===== src/rtl/alu_instr_issuer.sv =====
// Issues one ALU operation at a time as a packed instruction word and returns the ALU result on a response handshake.
// Legal ops respond ALU_LAT+1 cycles after accept, illegal ops after 1; only rsp_ready can stall the block.
package alu_pkg;
  typedef enum logic {UNSIGN = 1'b0, SIGN = 1'b1} op_type_t;

  typedef struct packed {
    logic [2:0]  opc;
    op_type_t    op_type;
    logic [31:0] op_a;
    logic [31:0] op_b;
  } instr_t;

  typedef logic [63:0] l_data_t;

  localparam logic [2:0] OPC_DIV  = 3'd3;
  localparam logic [2:0] OPC_LAST = 3'd5;
endpackage

module alu_instr_issuer
  import alu_pkg::*;
#(
  parameter int ALU_LAT = 1,
  parameter int TAG_W   = 4
) (
  input  logic             clk,
  input  logic             rst,
  input  logic             req_valid,
  output logic             req_ready,
  input  logic [2:0]       req_opc,
  input  logic             req_signed,
  input  logic [31:0]      req_a,
  input  logic [31:0]      req_b,
  output instr_t           iw,
  output logic             iw_valid,
  input  l_data_t          alu_res,
  output logic             rsp_valid,
  input  logic             rsp_ready,
  output logic [63:0]      rsp_data,
  output logic             rsp_err,
  output logic [TAG_W-1:0] rsp_tag,
  output logic             busy
);

  typedef enum logic [1:0] {IDLE, DRIVE, RESP} state_t;

  localparam logic [3:0] CNT_INIT = 4'(ALU_LAT - 1);

  state_t           state_q, state_d;
  logic [3:0]       cnt;
  logic [TAG_W-1:0] tag_cnt;
  logic             accept;
  logic             illegal;

  assign req_ready = (state_q == IDLE);
  assign rsp_valid = (state_q == RESP);
  assign busy      = (state_q != IDLE);
  // The tag only advances on the response handshake, so the counter is the tag of the op in flight.
  assign rsp_tag   = tag_cnt;
  assign accept    = req_valid && req_ready;
  assign illegal   = (req_opc > OPC_LAST) || ((req_opc == OPC_DIV) && (req_b == 32'd0));

  always_ff @(posedge clk) begin
    if (rst) state_q <= IDLE;
    else     state_q <= state_d;
  end

  always_comb begin
    state_d = state_q;
    case (state_q)
      IDLE:    if (accept) state_d = illegal ? RESP : DRIVE;
      DRIVE:   if (cnt == 4'd0) state_d = RESP;
      RESP:    if (rsp_ready) state_d = IDLE;
      default: state_d = IDLE;
    endcase
  end

  always_ff @(posedge clk) begin
    if (rst) begin
      iw       <= '0;
      iw_valid <= 1'b0;
      cnt      <= '0;
      rsp_data <= '0;
      rsp_err  <= 1'b0;
      tag_cnt  <= '0;
    end else begin
      case (state_q)
        IDLE: begin
          if (accept) begin
            if (illegal) begin
              rsp_data <= '0;
              rsp_err  <= 1'b1;
            end else begin
              iw.opc     <= req_opc;
              iw.op_type <= req_signed ? SIGN : UNSIGN;
              iw.op_a    <= req_a;
              iw.op_b    <= req_b;
              iw_valid   <= 1'b1;
              cnt        <= CNT_INIT;
            end
          end
        end
        DRIVE: begin
          if (cnt == 4'd0) begin
            rsp_data <= alu_res;
            rsp_err  <= 1'b0;
            iw_valid <= 1'b0;
          end else begin
            cnt <= cnt - 4'd1;
          end
        end
        RESP: begin
          if (rsp_ready) tag_cnt <= tag_cnt + 1'b1;
        end
        default: ;
      endcase
    end
  end

endmodule

===== config.mk =====
export PLATFORM = ihp-sg13g2
export DESIGN_NAME = alu_instr_issuer
export DESIGN_NICKNAME = d
export VERILOG_FILES = /design/src/rtl/alu_instr_issuer.sv
export SDC_FILE = /design/constraint.sdc
export NUM_CORES = 1
export LEC_CHECK = 0
export ABC_AREA = 1
export BUFFER_PORTS_ARGS = -buffer_cell sg13g2_buf_2
export CORE_MARGIN = 20
export CORE_UTILIZATION = 50
export CTS_CLUSTER_SIZE = 6
export DETAILED_ROUTE_END_ITERATION = 16
export PLACE_DENSITY = 0.88
export SLEW_MARGIN = 20
export SYNTH_ARGS = -nofsm -noshare
export SYNTH_HDL_FRONTEND = slang
export SYNTH_SLANG_ARGS = --single-unit
export TNS_END_PERCENT = 20

===== constraint.sdc =====
create_clock -name clk -period 1.6 [get_ports clk]
set_input_delay 0.16 -clock clk [delete_from_list [all_inputs] [get_ports clk]]
set_output_delay 0.16 -clock clk [all_outputs]
set_load 0.1 [all_outputs]

== Word level (Yosys, flattened, before mapping) ==
Cells that the tools add are included.
Cells by class
  reductions and logical operators: 14
  multiplexer cells: 21
  equality and inequality tests: 9
  bitwise gates (word level): 1
  $lt $le $gt $ge: 1
  add/sub/neg operators: 2
Operators with widths (number)
  $mux 64: 3
  $pmux 64 s2: 1
  $logic_not 32->1: 1
  $mux 4: 3
  $reduce_and 4->1: 3
  $mux 2: 4
  $pmux 4 s2: 1
  $mux 1: 6
  $ne 2x1->1 const B: 3
  $ne 2x2->1 const B: 3
  $pmux 2 s3: 1
  $reduce_and 3->1: 2
  $add 4x1->4 const B: 1
  $logic_not 4->1: 1
  $pmux 1 s2: 2
  $reduce_bool 2->1: 2
  $sub 4x1->4 const B: 1
  $eq 3x2->1 const B: 1
  $gt 3x3->1 const B: 1
  $eq 2x1->1 const B: 1
  $eq 2x2->1 const B: 1
  $logic_and 1x1->1: 2
  $logic_not 2->1: 1
  $reduce_and 2->1: 1
  other kinds (2): 2
Word-level totals
  bits in registers: 144
  output and inout port bits: 141
  bits of input ports: 136
  logic and storage cells: 58

== Longest topological paths before layout ==
Gate-level depths: netlist (run 1).
  depth after elaboration: 6
  gate-level depth with buffers: 16
  mapped depth without buffers: 13

== Least setup slack after synthesis (run 1) ==
No wires, ideal clock.
  path type: register to register
  start point: register state_q[0]
  end point: register rsp_data[0]
  path buffers: 3
  data required time: 1.479 ns
  library setup time: 0.121 ns
  period minus slack after synthesis: 2.378 ns
  arrival time: 2.256 ns
  slack: -0.778 ns
  cell stages (with the launch flop): 11
  cell sequence: dfrbpq_1 -> nor2_1 -> inv_1 -> o21ai_1 -> nor2b_2 -> nand3_1 -> buf_2 -> buf_8 -> buf_16 -> nor2b_1 -> nor2_1
Between the ends
  word-level cells in the longest chain between the ends: 4
  elaborated cells on any way between the ends: 9
  classes of those cells: 4 x eq/ne; 1 x mux; 4 x reduce/logical
RTL lines
  start, declared: line 48  | state_t state_q, state_d;
  start signal, assigned: line 64  | else state_q <= state_d;
  $logic_not 2->1 (*): line 54  | assign req_ready = (state_q == IDLE);
  via req_ready: line 28  | output logic req_ready,
  $logic_and 1x1->1: line 59  | assign accept = req_valid && req_ready;
  $ne 2x1->1 (no source line)
  $reduce_and 4->1 (no source line)
  end signal, assigned: line 104  | rsp_data <= alu_res;
  end, declared: line 38  | output logic [63:0] rsp_data,
Mark *: on every way through the listed nets, which the timed path passes. The rest lies on a longest branch.
A chain may end at the register's enable or synchronous reset.

== Worst setup path in the final report (run 1) ==
  start point: input port req_b[0]
  end point: register iw[35] in the netlist's numbering
Between the ends
  word-level cells in the longest chain between the ends: 5
RTL lines
  start, declared: line 32  | input logic [31:0] req_b,
  $logic_not 32->1: line 60  | assign illegal = (req_opc > OPC_LAST) || ((req_opc == OPC_DIV) && (req_b == 32'd0));
  $logic_and 1x1->1: line 60
  $logic_or 1x1->1: line 60
  $not 1->1 (no source line)
  $reduce_and 3->1 (no source line)
  end, declared: line 33  | output instr_t iw,
No other way between the ends.

==> run summary, run 1 <==
post-route insts no fill = 1454
Syn Inst Count = 875
Worst Setup Slack, final = 0.05232 ns
reg-to-reg startpoint = cnt[0]
Slew @ Worst Pin = 0.2352 ns
pin count of the biggest net entering global routing = 17
Syn. warnings = 1
max_slew headroom = 90.62%
layout cell share with drive strength beyond 1 = 26.62%
clock latency on the worst-skew pair = 0.37 ns
Final setup viols = 0
Inserted Diodes = 0
status = finished, violations left
H-tree depth = 5
Internal = 9.628 mW
Worst path slowest cell = dlygate4sd3_1
post-synth top area cell = dfrbpq_1
hold_sp = req_a[20]
Logic pwr share = 28.1%
Total Wirelength = 39.07 mm
pwr dens = 726.0 nW/µm²
dominant cells by area after synthesis = dfrbpq_1, nor2_1, nand2_1, nand4_1, nor2b_1
fin nets = 1576
Yosys top cell area share = 53.59%
Max Slew Vio Count = 0
Clock Power Share = 31.0%
Peak VDD IR = 23.88 mV
Die ar. = 40910 µm²
Worst Setup End Kind = flop
critical path fanouts, max = 8
Reg2Reg Capture Point = rsp_data[39]
Starting Density = 51.26%
mapped cell area = 13160 µm²
vias in the first global route = 7557
CP dominant cell by count = buf_2
clock sink total = 144
Max clock buf depth = 3
Main synth FF type = dfrbpq_1
filler instances = 1071
worst path cell trace = dlygate4sd3_1, buf_2, nor2b_2, nand3_1, nor2_2, nand2_2, nand2_1, nand2_2, nand3_1, buf_1, buf_2, buf_2, nor2_1, nor3_1
die width = 202.3 µm
first-pass GRT wire length = 56.94 mm
CP peak stage delay = 0.37 ns
synth-to-layout area growth = 47.54%
placer congestion estimate = 0.5913
Die Y = 202.3 µm
Placed Instances = 1331
RSZ-0062 raised after global routing = true
Net Sw Frac = 31.72%
Power Total = 14.10 mW
Avg Inst Size Synth = 15.04 µm²
ANT nets after route = 0
FF-to-FF setup slack = 0.07 ns
initial antenna violation count = 0
most instantiated cells after synthesis = nor2_1, nand2_1, dfrbpq_1
cell family with most CP delay = buffers and inverters
critical path class = input port to flop
Root Driver = buf_8
failing checks = max-fanout violations
dpl ws = -0.08765 ns
drt drc = 0
Layout Skew = 0.009243 ns
Yosys reg bits = 144
DRT Pass-1 Iters = 4
Leakage = 556.8 nW
Rows = 42
# IOs = 277
net load switching power = 4.472 mW
pins over their fanout limit = 1
Core ar. = 25680 µm²
CTS tree = built
Final Cycle Share = 96.73%
min-delay worst type = input port to flop
WHS Path Cells = 3
Num CTS Buffers = 49
clock-pin slew on the worst setup and hold paths = 0.03 ns
WP buf/inv = 5
Reg power frac = 40.9%
Overflow after GRT = 0
Hold Vio Cnt, Final = 0
Max-Cap Viols = 0
# Taps = 0
WL/cell = 26.87 µm
PortBufs = 276
CP required = 1.81 ns
Seq/Total Area, Yosys = 53.59%
Fmax = 0.6461 GHz
Global Route Usage Sum = 12.28%
hold endpoint = iw[52]
CP arrival = 1.76 ns
Reg2Reg Depth = 9
crit path launch type = input port
count leader, synth = nor2_1
Tmin final = 1.548 ns
drt initial violations = 585
Synth cell types = 24
via/cell ratio = 5.489
detailed-route via count = 7981
hpwl dp = 26.90 mm
## layout make-up
cell class	count	area (µm²)	area share (%)
Sequential cell	144	7054	36.32
Multi-Input combinational cell	608	5062	26.07
Timing Repair Buffer	440	4373	22.51
Clock buffer	49	1504	7.745
Tie cell	144	1045	5.381
Inverter	53	295.7	1.523
Clock inverter	16	87.09	0.4484
## per-stage QoR
stage	TNS (ns)	area, µm²	hold slack, ns	utilization (%)
4_1_cts	0	19240	0.0009292	74.93
6_report	0	19420	0.03078	75.63
3_3_place_gp	0	16800	0.2747	65.40
5_1_grt	-0.09302	19420	0.007463	75.63
3_5_place_dp	-0.7568	16800	0.2930	65.43
2_1_floorplan	0	14210	0.2831	-
## power by group through the flow
| stage | combinational, mW | clock (mW) | sequential (mW) |
|---|---|---|---|
| global route | 4.19 | 4.57 | 5.79 |
| global placement | 3.68 | 0 | 5.76 |
| detailed placement | 3.76 | 0 | 5.78 |
| finish | 3.96 | 4.38 | 5.76 |
| CTS | 3.86 | 4.35 | 5.75 |
| floorplan | 1.28 | 0 | 7.42 |
## repair_timing
action | in CTS | in global routing
hold buffers | 52 | 1
resized for setup | 0 | 29
endpoints found under the hold margin | 54 | 1
endpoints found under the setup margin | 0 | 117
setup buffers | 0 | 5
## flip-flops by register name (all words and copies together) (netlist names)
register,cells
state_q,2
rsp_tag,4
cnt,4
rsp_err,1
rsp_data,64
iw,68
iw_valid,1
## placed cells by master (no fill, tap or decap), drive strengths merged
cell type      n
buf          436
nor2         191
nand2        187
dfrbpq       144
tiehi        144
nor2b         72
nor3          71
inv           69
nand4         64
dlygate4sd3   53
nand3          7
a21oi          6
o21ai          5
nand2b         2
and2           1
a21o           1
nand3b         1
## layer usage
layer / track usage (%) / part of all wire, % / vias to the layer above / wire, µm
Metal5: 0 / 0 / - / 0
Metal4: 1.287 / 9.3 / 0 / 3623
Metal3: 15.69 / 36 / 451 / 14200
Metal2: 34.51 / 54 / 3633 / 21250
Metal1: - / - / 3897 / -
## worst min-delay path, stage by stage
cell and delay [ns]:
buf_2 0.06, nor2_1 0.08, nor3_1 0.06
## worst max path at each step
| stage | depth (start not counted) | startpoint | end |
|---|---|---|---|
| 6_report | 14 | req_b[0] | iw[35] |
| 5_1_grt | 14 | req_b[0] | iw[35] |
| 4_1_cts | 14 | req_b[2] | iw[13] |
| 3_5_place_dp | 15 | req_b[29] | iw[13] |
| 3_3_place_gp | 14 | req_b[25] | iw[28] |
| 2_1_floorplan | 10 | state_q[0] | rsp_data[0] |
## logic make-up (layout without fill, tap and decap cells)
kind of cell	Yosys count	count (layout)	share of synthesized area, %
flops	144	144	53.59
buf+inv	122	558	8.339
other cells	1	144	0.05513
compound gates	12	12	0.8546
simple gates	596	596	37.16
No activity file was read; power rests on OpenSTA's default activity.
==> inputs of run 2 (changes only) <==
CORE_UTILIZATION = 52   (was 50)
PLACE_DENSITY = 0.91   (was 0.88)
==> run 2 against run 1 <==
Against the previous run: the run ends with max-fanout violations, negative setup slack unresolved; setup slack worse by 0.17 ns; critical path depth up 1; clock power is essentially flat; clock skew decreased by 0.00075 ns; combinational power up 2%; sequential share of layout area fell by 0.15 points; critical path type unchanged; critical endpoint is now iw[17]; largest power group unchanged.
==> run summary, run 2 (synthesis results as in run 1) <==
layout cell share with drive strength beyond 1 = 27.29% (+0.68 points)
most frequent cells in the layout = buf_2, nor2_1, nand2_1, dfrbpq_1, tiehi
Max clock buf depth = 3 (unchanged)
final instance area = 19500 µm² (+0.42%)
RSZ-0062 raised after global routing = true
hold_sp = req_b[14]
H-tree depth = 5 (unchanged)
WL/cell = 27.95 µm (+4.0%)
Core ar. = 24620 µm² (-4.1%)
Die Y = 199.1 µm (-1.6%)
critical path class = input port to flop
# IOs = 277 (unchanged)
worst path cell trace = dlygate4sd3_1, buf_2, nor2_1, nand2_1, nor2b_2, nand2_2, nor2b_2, nand2_2, nand2_2, nand2_2, nand3_1, buf_2, buf_2, nor2_1, nor3_1
Hold Vio Cnt, Final = 0 (unchanged)
critical path fanouts, max = 8 (unchanged)
detailed-route via count = 8202 (+2.8%)
Max Slew Vio Count = 0 (unchanged)
WP buf/inv = 4 (-1)
Worst Setup End Kind = flop
fin nets = 1584 (+0.51%)
most common cell after layout, fill and taps aside = buf_2
Net Sw Frac = 31.78% (+0.057 points)
pin count of the biggest net entering global routing = 17 (unchanged)
Total Wirelength = 40.87 mm (+4.6%)
Worst path slowest cell = dlygate4sd3_1
initial antenna violation count = 0 (unchanged)
WHS = 0.01673 ns (-0.01405 ns)
Peak VDD IR = 9.564 mV (-60%)
Clock Power Share = 30.8% (-0.2 points)
Multi-input gate area = 5080 µm² (+0.36%)
Fmax = 0.5835 GHz (-9.7%)
CP peak stage delay = 0.38 ns (about the same)
status = finished, violations left
pwr dens = 724.4 nW/µm² (-0.22%)
crit path launch type = input port
clock sink total = 144 (unchanged)
Inserted Diodes = 0 (unchanged)
pins over their fanout limit = 1 (unchanged)
Power Total = 14.13 mW (+0.20%)
Reg2Reg Depth = 11 (+2)
Starting Density = 53.46% (+2.2 points)
max_slew headroom = 89.16% (-1.5 points)
Slew @ Worst Pin = 0.2719 ns (+0.03664 ns)
drt drc = 0 (unchanged)
Root Driver = buf_8
max reg flops = 68 (unchanged)
CP required = 1.80 ns (about the same)
Rows = 41 (-2.4%)
Reg2Reg Capture Point = rsp_data[15]
reg-to-reg startpoint = cnt[1]
Reg power frac = 40.8% (about the same)
cell family with most CP delay = simple AND/OR/NAND/NOR gates
Tmin final = 1.714 ns (+0.1662 ns)
synth-to-layout area growth = 48.16%
Overflow after GRT = 0 (unchanged)
Die ar. = 39640 µm² (-3.1%)
placed inst area = 16800 µm² (about the same)
CP arrival = 1.92 ns (+0.16 ns)
vias in the first global route = 7796 (+3.2%)
Internal = 9.639 mW (+0.12%)
Max-Cap Viols = 0 (unchanged)
# Taps = 0 (unchanged)
failing checks = max-fanout violations, negative setup slack
PortBufs = 276 (unchanged)
Final Cycle Share = 107.1% (+10 points)
WHS Path Cells = 3 (unchanged)
Global Route Usage Sum = 13.21% (+0.93 points)
Layout Skew = 0.008493 ns (-0.0007498 ns)
clock-pin slew on the worst setup and hold paths = 0.03 ns (about the same)
Worst Setup Slack, final = -0.1139 ns (-0.1662 ns)
placer congestion estimate = 0.5739 (-2.9%)
FF-to-FF setup slack = 0.07 ns (about the same)
hold endpoint = iw[14]
register area = 7054 µm² (unchanged)
net load switching power = 4.489 mW (+0.38%)
filler instances = 958 (-11%)
CTS tree = built
DRT Pass-1 Iters = 5 (+1)
Final setup viols = 106 (+106)
Logic pwr share = 28.4% (+0.3 points)
hpwl dp = 27.18 mm (+1.0%)
Leakage = 490.4 nW (-12%)
ANT nets after route = 0 (unchanged)
drt initial violations = 760 (+30%)
Largest Register = iw
via/cell ratio = 5.610 (+2.2%)
Num CTS Buffers = 49 (unchanged)
clock latency on the worst-skew pair = 0.37 ns (about the same)
first-pass GRT wire length = 58.00 mm (+1.9%)
CP dominant cell by count = nand2_2
min-delay worst type = input port to flop
die width = 199.1 µm (-1.6%)
biggest regs = iw (68), rsp_data (64)
[run 2: changes by cell type in the layout (fill, tap and decap cells not counted), sizes merged]
cell         previous run  this run
buf                   436       441
dlygate4sd3            53        56
[run 2: metrics by stage]
| stage | setup slack [ns] | utilization, % | std cells | setup TNS [ns] |
|---|---|---|---|---|
| after global placement | 0.1113 | 68.20 | 1333 | 0 |
| after CTS | 0.006521 | 78.40 | 1456 | 0 |
| final | -0.1139 | 79.21 | 1462 | -4.084 |
| after global routing | -0.1389 | 79.21 | 1462 | -7.855 |
| after floorplan | 0.006289 | - | 1018 | 0 |
| after detailed placement | 0.04569 | 68.23 | 1334 | 0 |
[run 2: worst max-delay path by stage]
stage	startpoint	end	slack [ns]	cells past startpoint
floorplan	state_q[0]	rsp_data[0]	0.006	10
global placement	cnt[0]	rsp_data[54]	0.11	10
detailed placement	cnt[0]	rsp_data[50]	0.05	10
CTS	req_b[6]	rsp_data[26]	0.007	16
global route	req_b[26]	rsp_data[19]	-0.14	17
finish	req_b[26]	iw[17]	-0.11	15
[run 2: worst reg2reg max path, stage delays in order, from the launching register on]
cell,delay (ns)
dfrbpq_1,0.22
nor3_2,0.15
nand2_2,0.10
nand2_2,0.09
o21ai_1,0.08
nor2b_2,0.13
buf_2,0.13
buf_1,0.13
buf_4,0.14
nand4_1,0.15
nand2_1,0.07
nor2_1,0.04
[run 2: layout make-up]
cell class                      instances  share of cell area [%]
Clock buffer                           49                   7.712
Clock inverter                         16                  0.4466
Inverter                               53                   1.516
Multi-Input combinational cell        608                   26.05
Sequential cell                       144                   36.17
Tie cell                              144                   5.359
Timing Repair Buffer                  448                   22.75
[run 2: power by group through the flow]
| stage | logic, mW | registers (mW) | clock network, mW |
|---|---|---|---|
| detailed placement | 3.75 | 5.78 | 0 |
| global placement | 3.68 | 5.76 | 0 |
| global route | 4.23 | 5.80 | 4.55 |
| CTS | 3.88 | 5.75 | 4.33 |
| floorplan | 1.28 | 7.42 | 0 |
| finish | 4.02 | 5.76 | 4.35 |
[run 2: repair_timing]
| item | 4_1_cts | 5_1_grt |
|---|---|---|
| endpoints found under the hold margin | 55 | 1 |
| pin swaps | 0 | 6 |
| hold buffers | 55 | 1 |
| setup endpoints to repair | 1 | 130 |
| setup buffers | 2 | 6 |
| gates resized for setup | 0 | 38 |
| cloned | 0 | 0 |
[run 2: per-layer routing]
layer / share of wire [%] / track usage [%] / wire (µm)
Metal5: 0.059 / 0 / 24
Metal3: 36 / 16.51 / 14560
Metal2: 54 / 37.04 / 22140
Metal4: 10 / 1.941 / 4140
==> inputs of run 3 (changes only) <==
CTS_CLUSTER_DIAMETER = 100   (was default)
SETUP_SLACK_MARGIN = 0.15   (was default)
==> run 3 against run 2 <==
Against the previous run: the run ends with max-fanout violations unresolved; non-clock buffer count is 14 higher; fmax is 17% higher; sequential power hardly changed; hold slack better by 0.0076 ns; count of clock-buffer cells in the layout stayed put; flip-flop and latch count stayed put; combinational power is 1% higher; setup slack better by 0.25 ns; critical path depth is 8 lower; clock skew hardly changed; highest routed layer unchanged.
==> run summary, run 3 (synthesis results as in run 1) <==
ANT nets after route = 0 (unchanged)
GR Layer Usage Metal4 = 2.619% (+0.68 points)
min-delay worst type = input port to flop
Hold Vio Cnt, Final = 0 (unchanged)
clock latency on the worst-skew pair = 0.37 ns (about the same)
critical path class = flop to flop
Overflow after GRT = 0 (unchanged)
most frequent cells in the layout = buf_2, nor2_1, nand2_1, tiehi, dfrbpq_1
Global Route Usage Sum = 13.06% (-0.15 points)
Largest Register = iw
Final Cycle Share = 91.78% (-15 points)
biggest regs = iw (68), rsp_data (64)
Starting Density = 53.46% (unchanged)
PortBufs = 276 (unchanged)
Core ar. = 24620 µm² (unchanged)
Fmax = 0.6810 GHz (+17%)
Total Wirelength = 39.87 mm (-2.4%)
failing checks = max-fanout violations
vias in the first global route = 7836 (+0.51%)
WP buf/inv = 3 (-1)
hpwl dp = 27.53 mm (+1.3%)
cell family with most CP delay = simple AND/OR/NAND/NOR gates
filler instances = 968 (+1.0%)
status = finished, violations left
grt Metal3 use = 16.04% (-0.46 points)
most common cell after layout, fill and taps aside = buf_2
Root Driver = buf_8
via/cell ratio = 5.532 (-1.4%)
Peak VDD IR = 30.83 mV (+220%)
drt drc = 0 (unchanged)
die width = 199.1 µm (unchanged)
Num CTS Buffers = 49 (unchanged)
CTS tree = built
global routing's busiest layer = Metal2
Worst path slowest cell = nand3_1
register area = 7062 µm² (+0.10%)
RSZ-0062 raised after global routing = true
Metal2 usage = 36.26% (-0.78 points)
fin nets = 1598 (+0.88%)
Final setup viols = 0 (-100%)
TNS Setup = 0 ns (+4.084 ns)
WL/cell = 27.01 µm (-3.4%)
Tmin final = 1.468 ns (-0.2454 ns)
fin util = 79.64% (+0.43 points)
crit path launch type = flop
max_slew headroom = 90.30% (+1.1 points)
Max Slew Vio Count = 0 (unchanged)
CP required = 1.79 ns (about the same)
# Taps = 0 (unchanged)
synth-to-layout area growth = 48.97%
Inserted Diodes = 0 (unchanged)
Slew @ Worst Pin = 0.2432 ns (-0.02863 ns)
Max clock buf depth = 3 (unchanged)
worst path cell trace = nor2_2, nand3_1, inv_2, buf_2, buf_1, nor2_1, nor3_1
clock sink total = 144 (unchanged)
Rows = 41 (unchanged)
H-tree depth = 5 (unchanged)
WHS = 0.02435 ns (+0.007619 ns)
Die Y = 199.1 µm (unchanged)
pins over their fanout limit = 1 (unchanged)
Layout Skew = 0.008859 ns (+0.0003653 ns)
max reg flops = 68 (unchanged)
drt initial violations = 649 (-15%)
first-pass GRT wire length = 57.72 mm (-0.47%)
pin count of the biggest net entering global routing = 17 (unchanged)
Die ar. = 39640 µm² (unchanged)
initial antenna violation count = 0 (unchanged)
Max-Cap Viols = 0 (unchanged)
CP arrival = 1.66 ns (-0.26 ns)
pwr dens = 724.3 nW/µm² (about the same)
# IOs = 277 (unchanged)
CP peak stage delay = 0.21 ns (-0.17 ns)
placer congestion estimate = 0.5635 (-1.8%)
critical path fanouts, max = 8 (unchanged)
clock-pin slew on the worst setup and hold paths = 0.03 ns (about the same)
layout cell share with drive strength beyond 1 = 26.02% (-1.3 points)
Leakage = 483.1 nW (-1.5%)
Worst Setup End Kind = flop
DRT Pass-1 Iters = 5 (unchanged)
Multi-input gate area = 5019 µm² (-1.2%)
detailed-route via count = 8165 (-0.45%)
Power Total = 14.20 mW (+0.53%)
run 3: cell types whose count changed in the layout (fill, tap and decap cells not counted), moves of 6 or more:
cell     delta
buf_1      +18
nor2_1      +7
nor2_2      -7
buf_2       -6
buf_8       +6
nand2_1     +6
nand2_2     -6
run 3: timing repair:
action / 4_1_cts / 5_1_grt
setup endpoints to repair: 17 / 65
pin swaps: 1 / 5
gates resized for setup: 4 / 15
endpoints found under the hold margin: 54 / 1
setup buffers: 1 / 8
hold buffers: 55 / 1
run 3: path summary, 6_finish.rpt:
path,cells past startpoint,slack (ns),endpoint,start
hold reg to reg,1,0.29,rsp_tag[3],rsp_tag[3]
setup reg to reg,7,0.13,iw[26],state_q[1]
hold / removal,3,0.02,iw[23],req_b[23]
setup / recovery,7,0.13,iw[26],state_q[1]
run 3: area by class of cell:
class | count | share of cell area [%]
clock buffers | 49 | 7.670
clock inverters | 16 | 0.4441
inverters | 53 | 1.517
multi-input cells | 608 | 25.59
flip-flops and latches | 144 | 36.01
tie cells | 144 | 5.329
repair buffers | 462 | 23.44
run 3: per-stage QoR:
| stage | instance area, µm² | setup WS [ns] | instances |
|---|---|---|---|
| 6_report | 19610 | 0.1315 | 1476 |
| 5_1_grt | 19610 | 0.02675 | 1476 |
| 4_1_cts | 19470 | 0.1519 | 1467 |
| 3_5_place_dp | 16960 | -0.01588 | 1346 |
| 3_3_place_gp | 16950 | 0.04836 | 1345 |
| 2_1_floorplan | 14220 | 0.02691 | 1018 |
run 3: routing by layer:
metal	part of all wire (%)	wire length [µm]	up-vias
Metal1	-	-	3938
Metal2	56	22150	3764
Metal3	35	13790	457
Metal4	9.7	3866	6
Metal5	0.16	62	-
run 3: power by group:
group,switching [mW],internal (mW)
combinational,2.94,1.13
sequential,0.191,5.57
clock,1.39,2.99
total,4.51,9.69
run 3: tightest hold or removal path, stage by stage:
cell	delay (ns)
buf_2	0.07
nor2_1	0.07
nor3_1	0.05
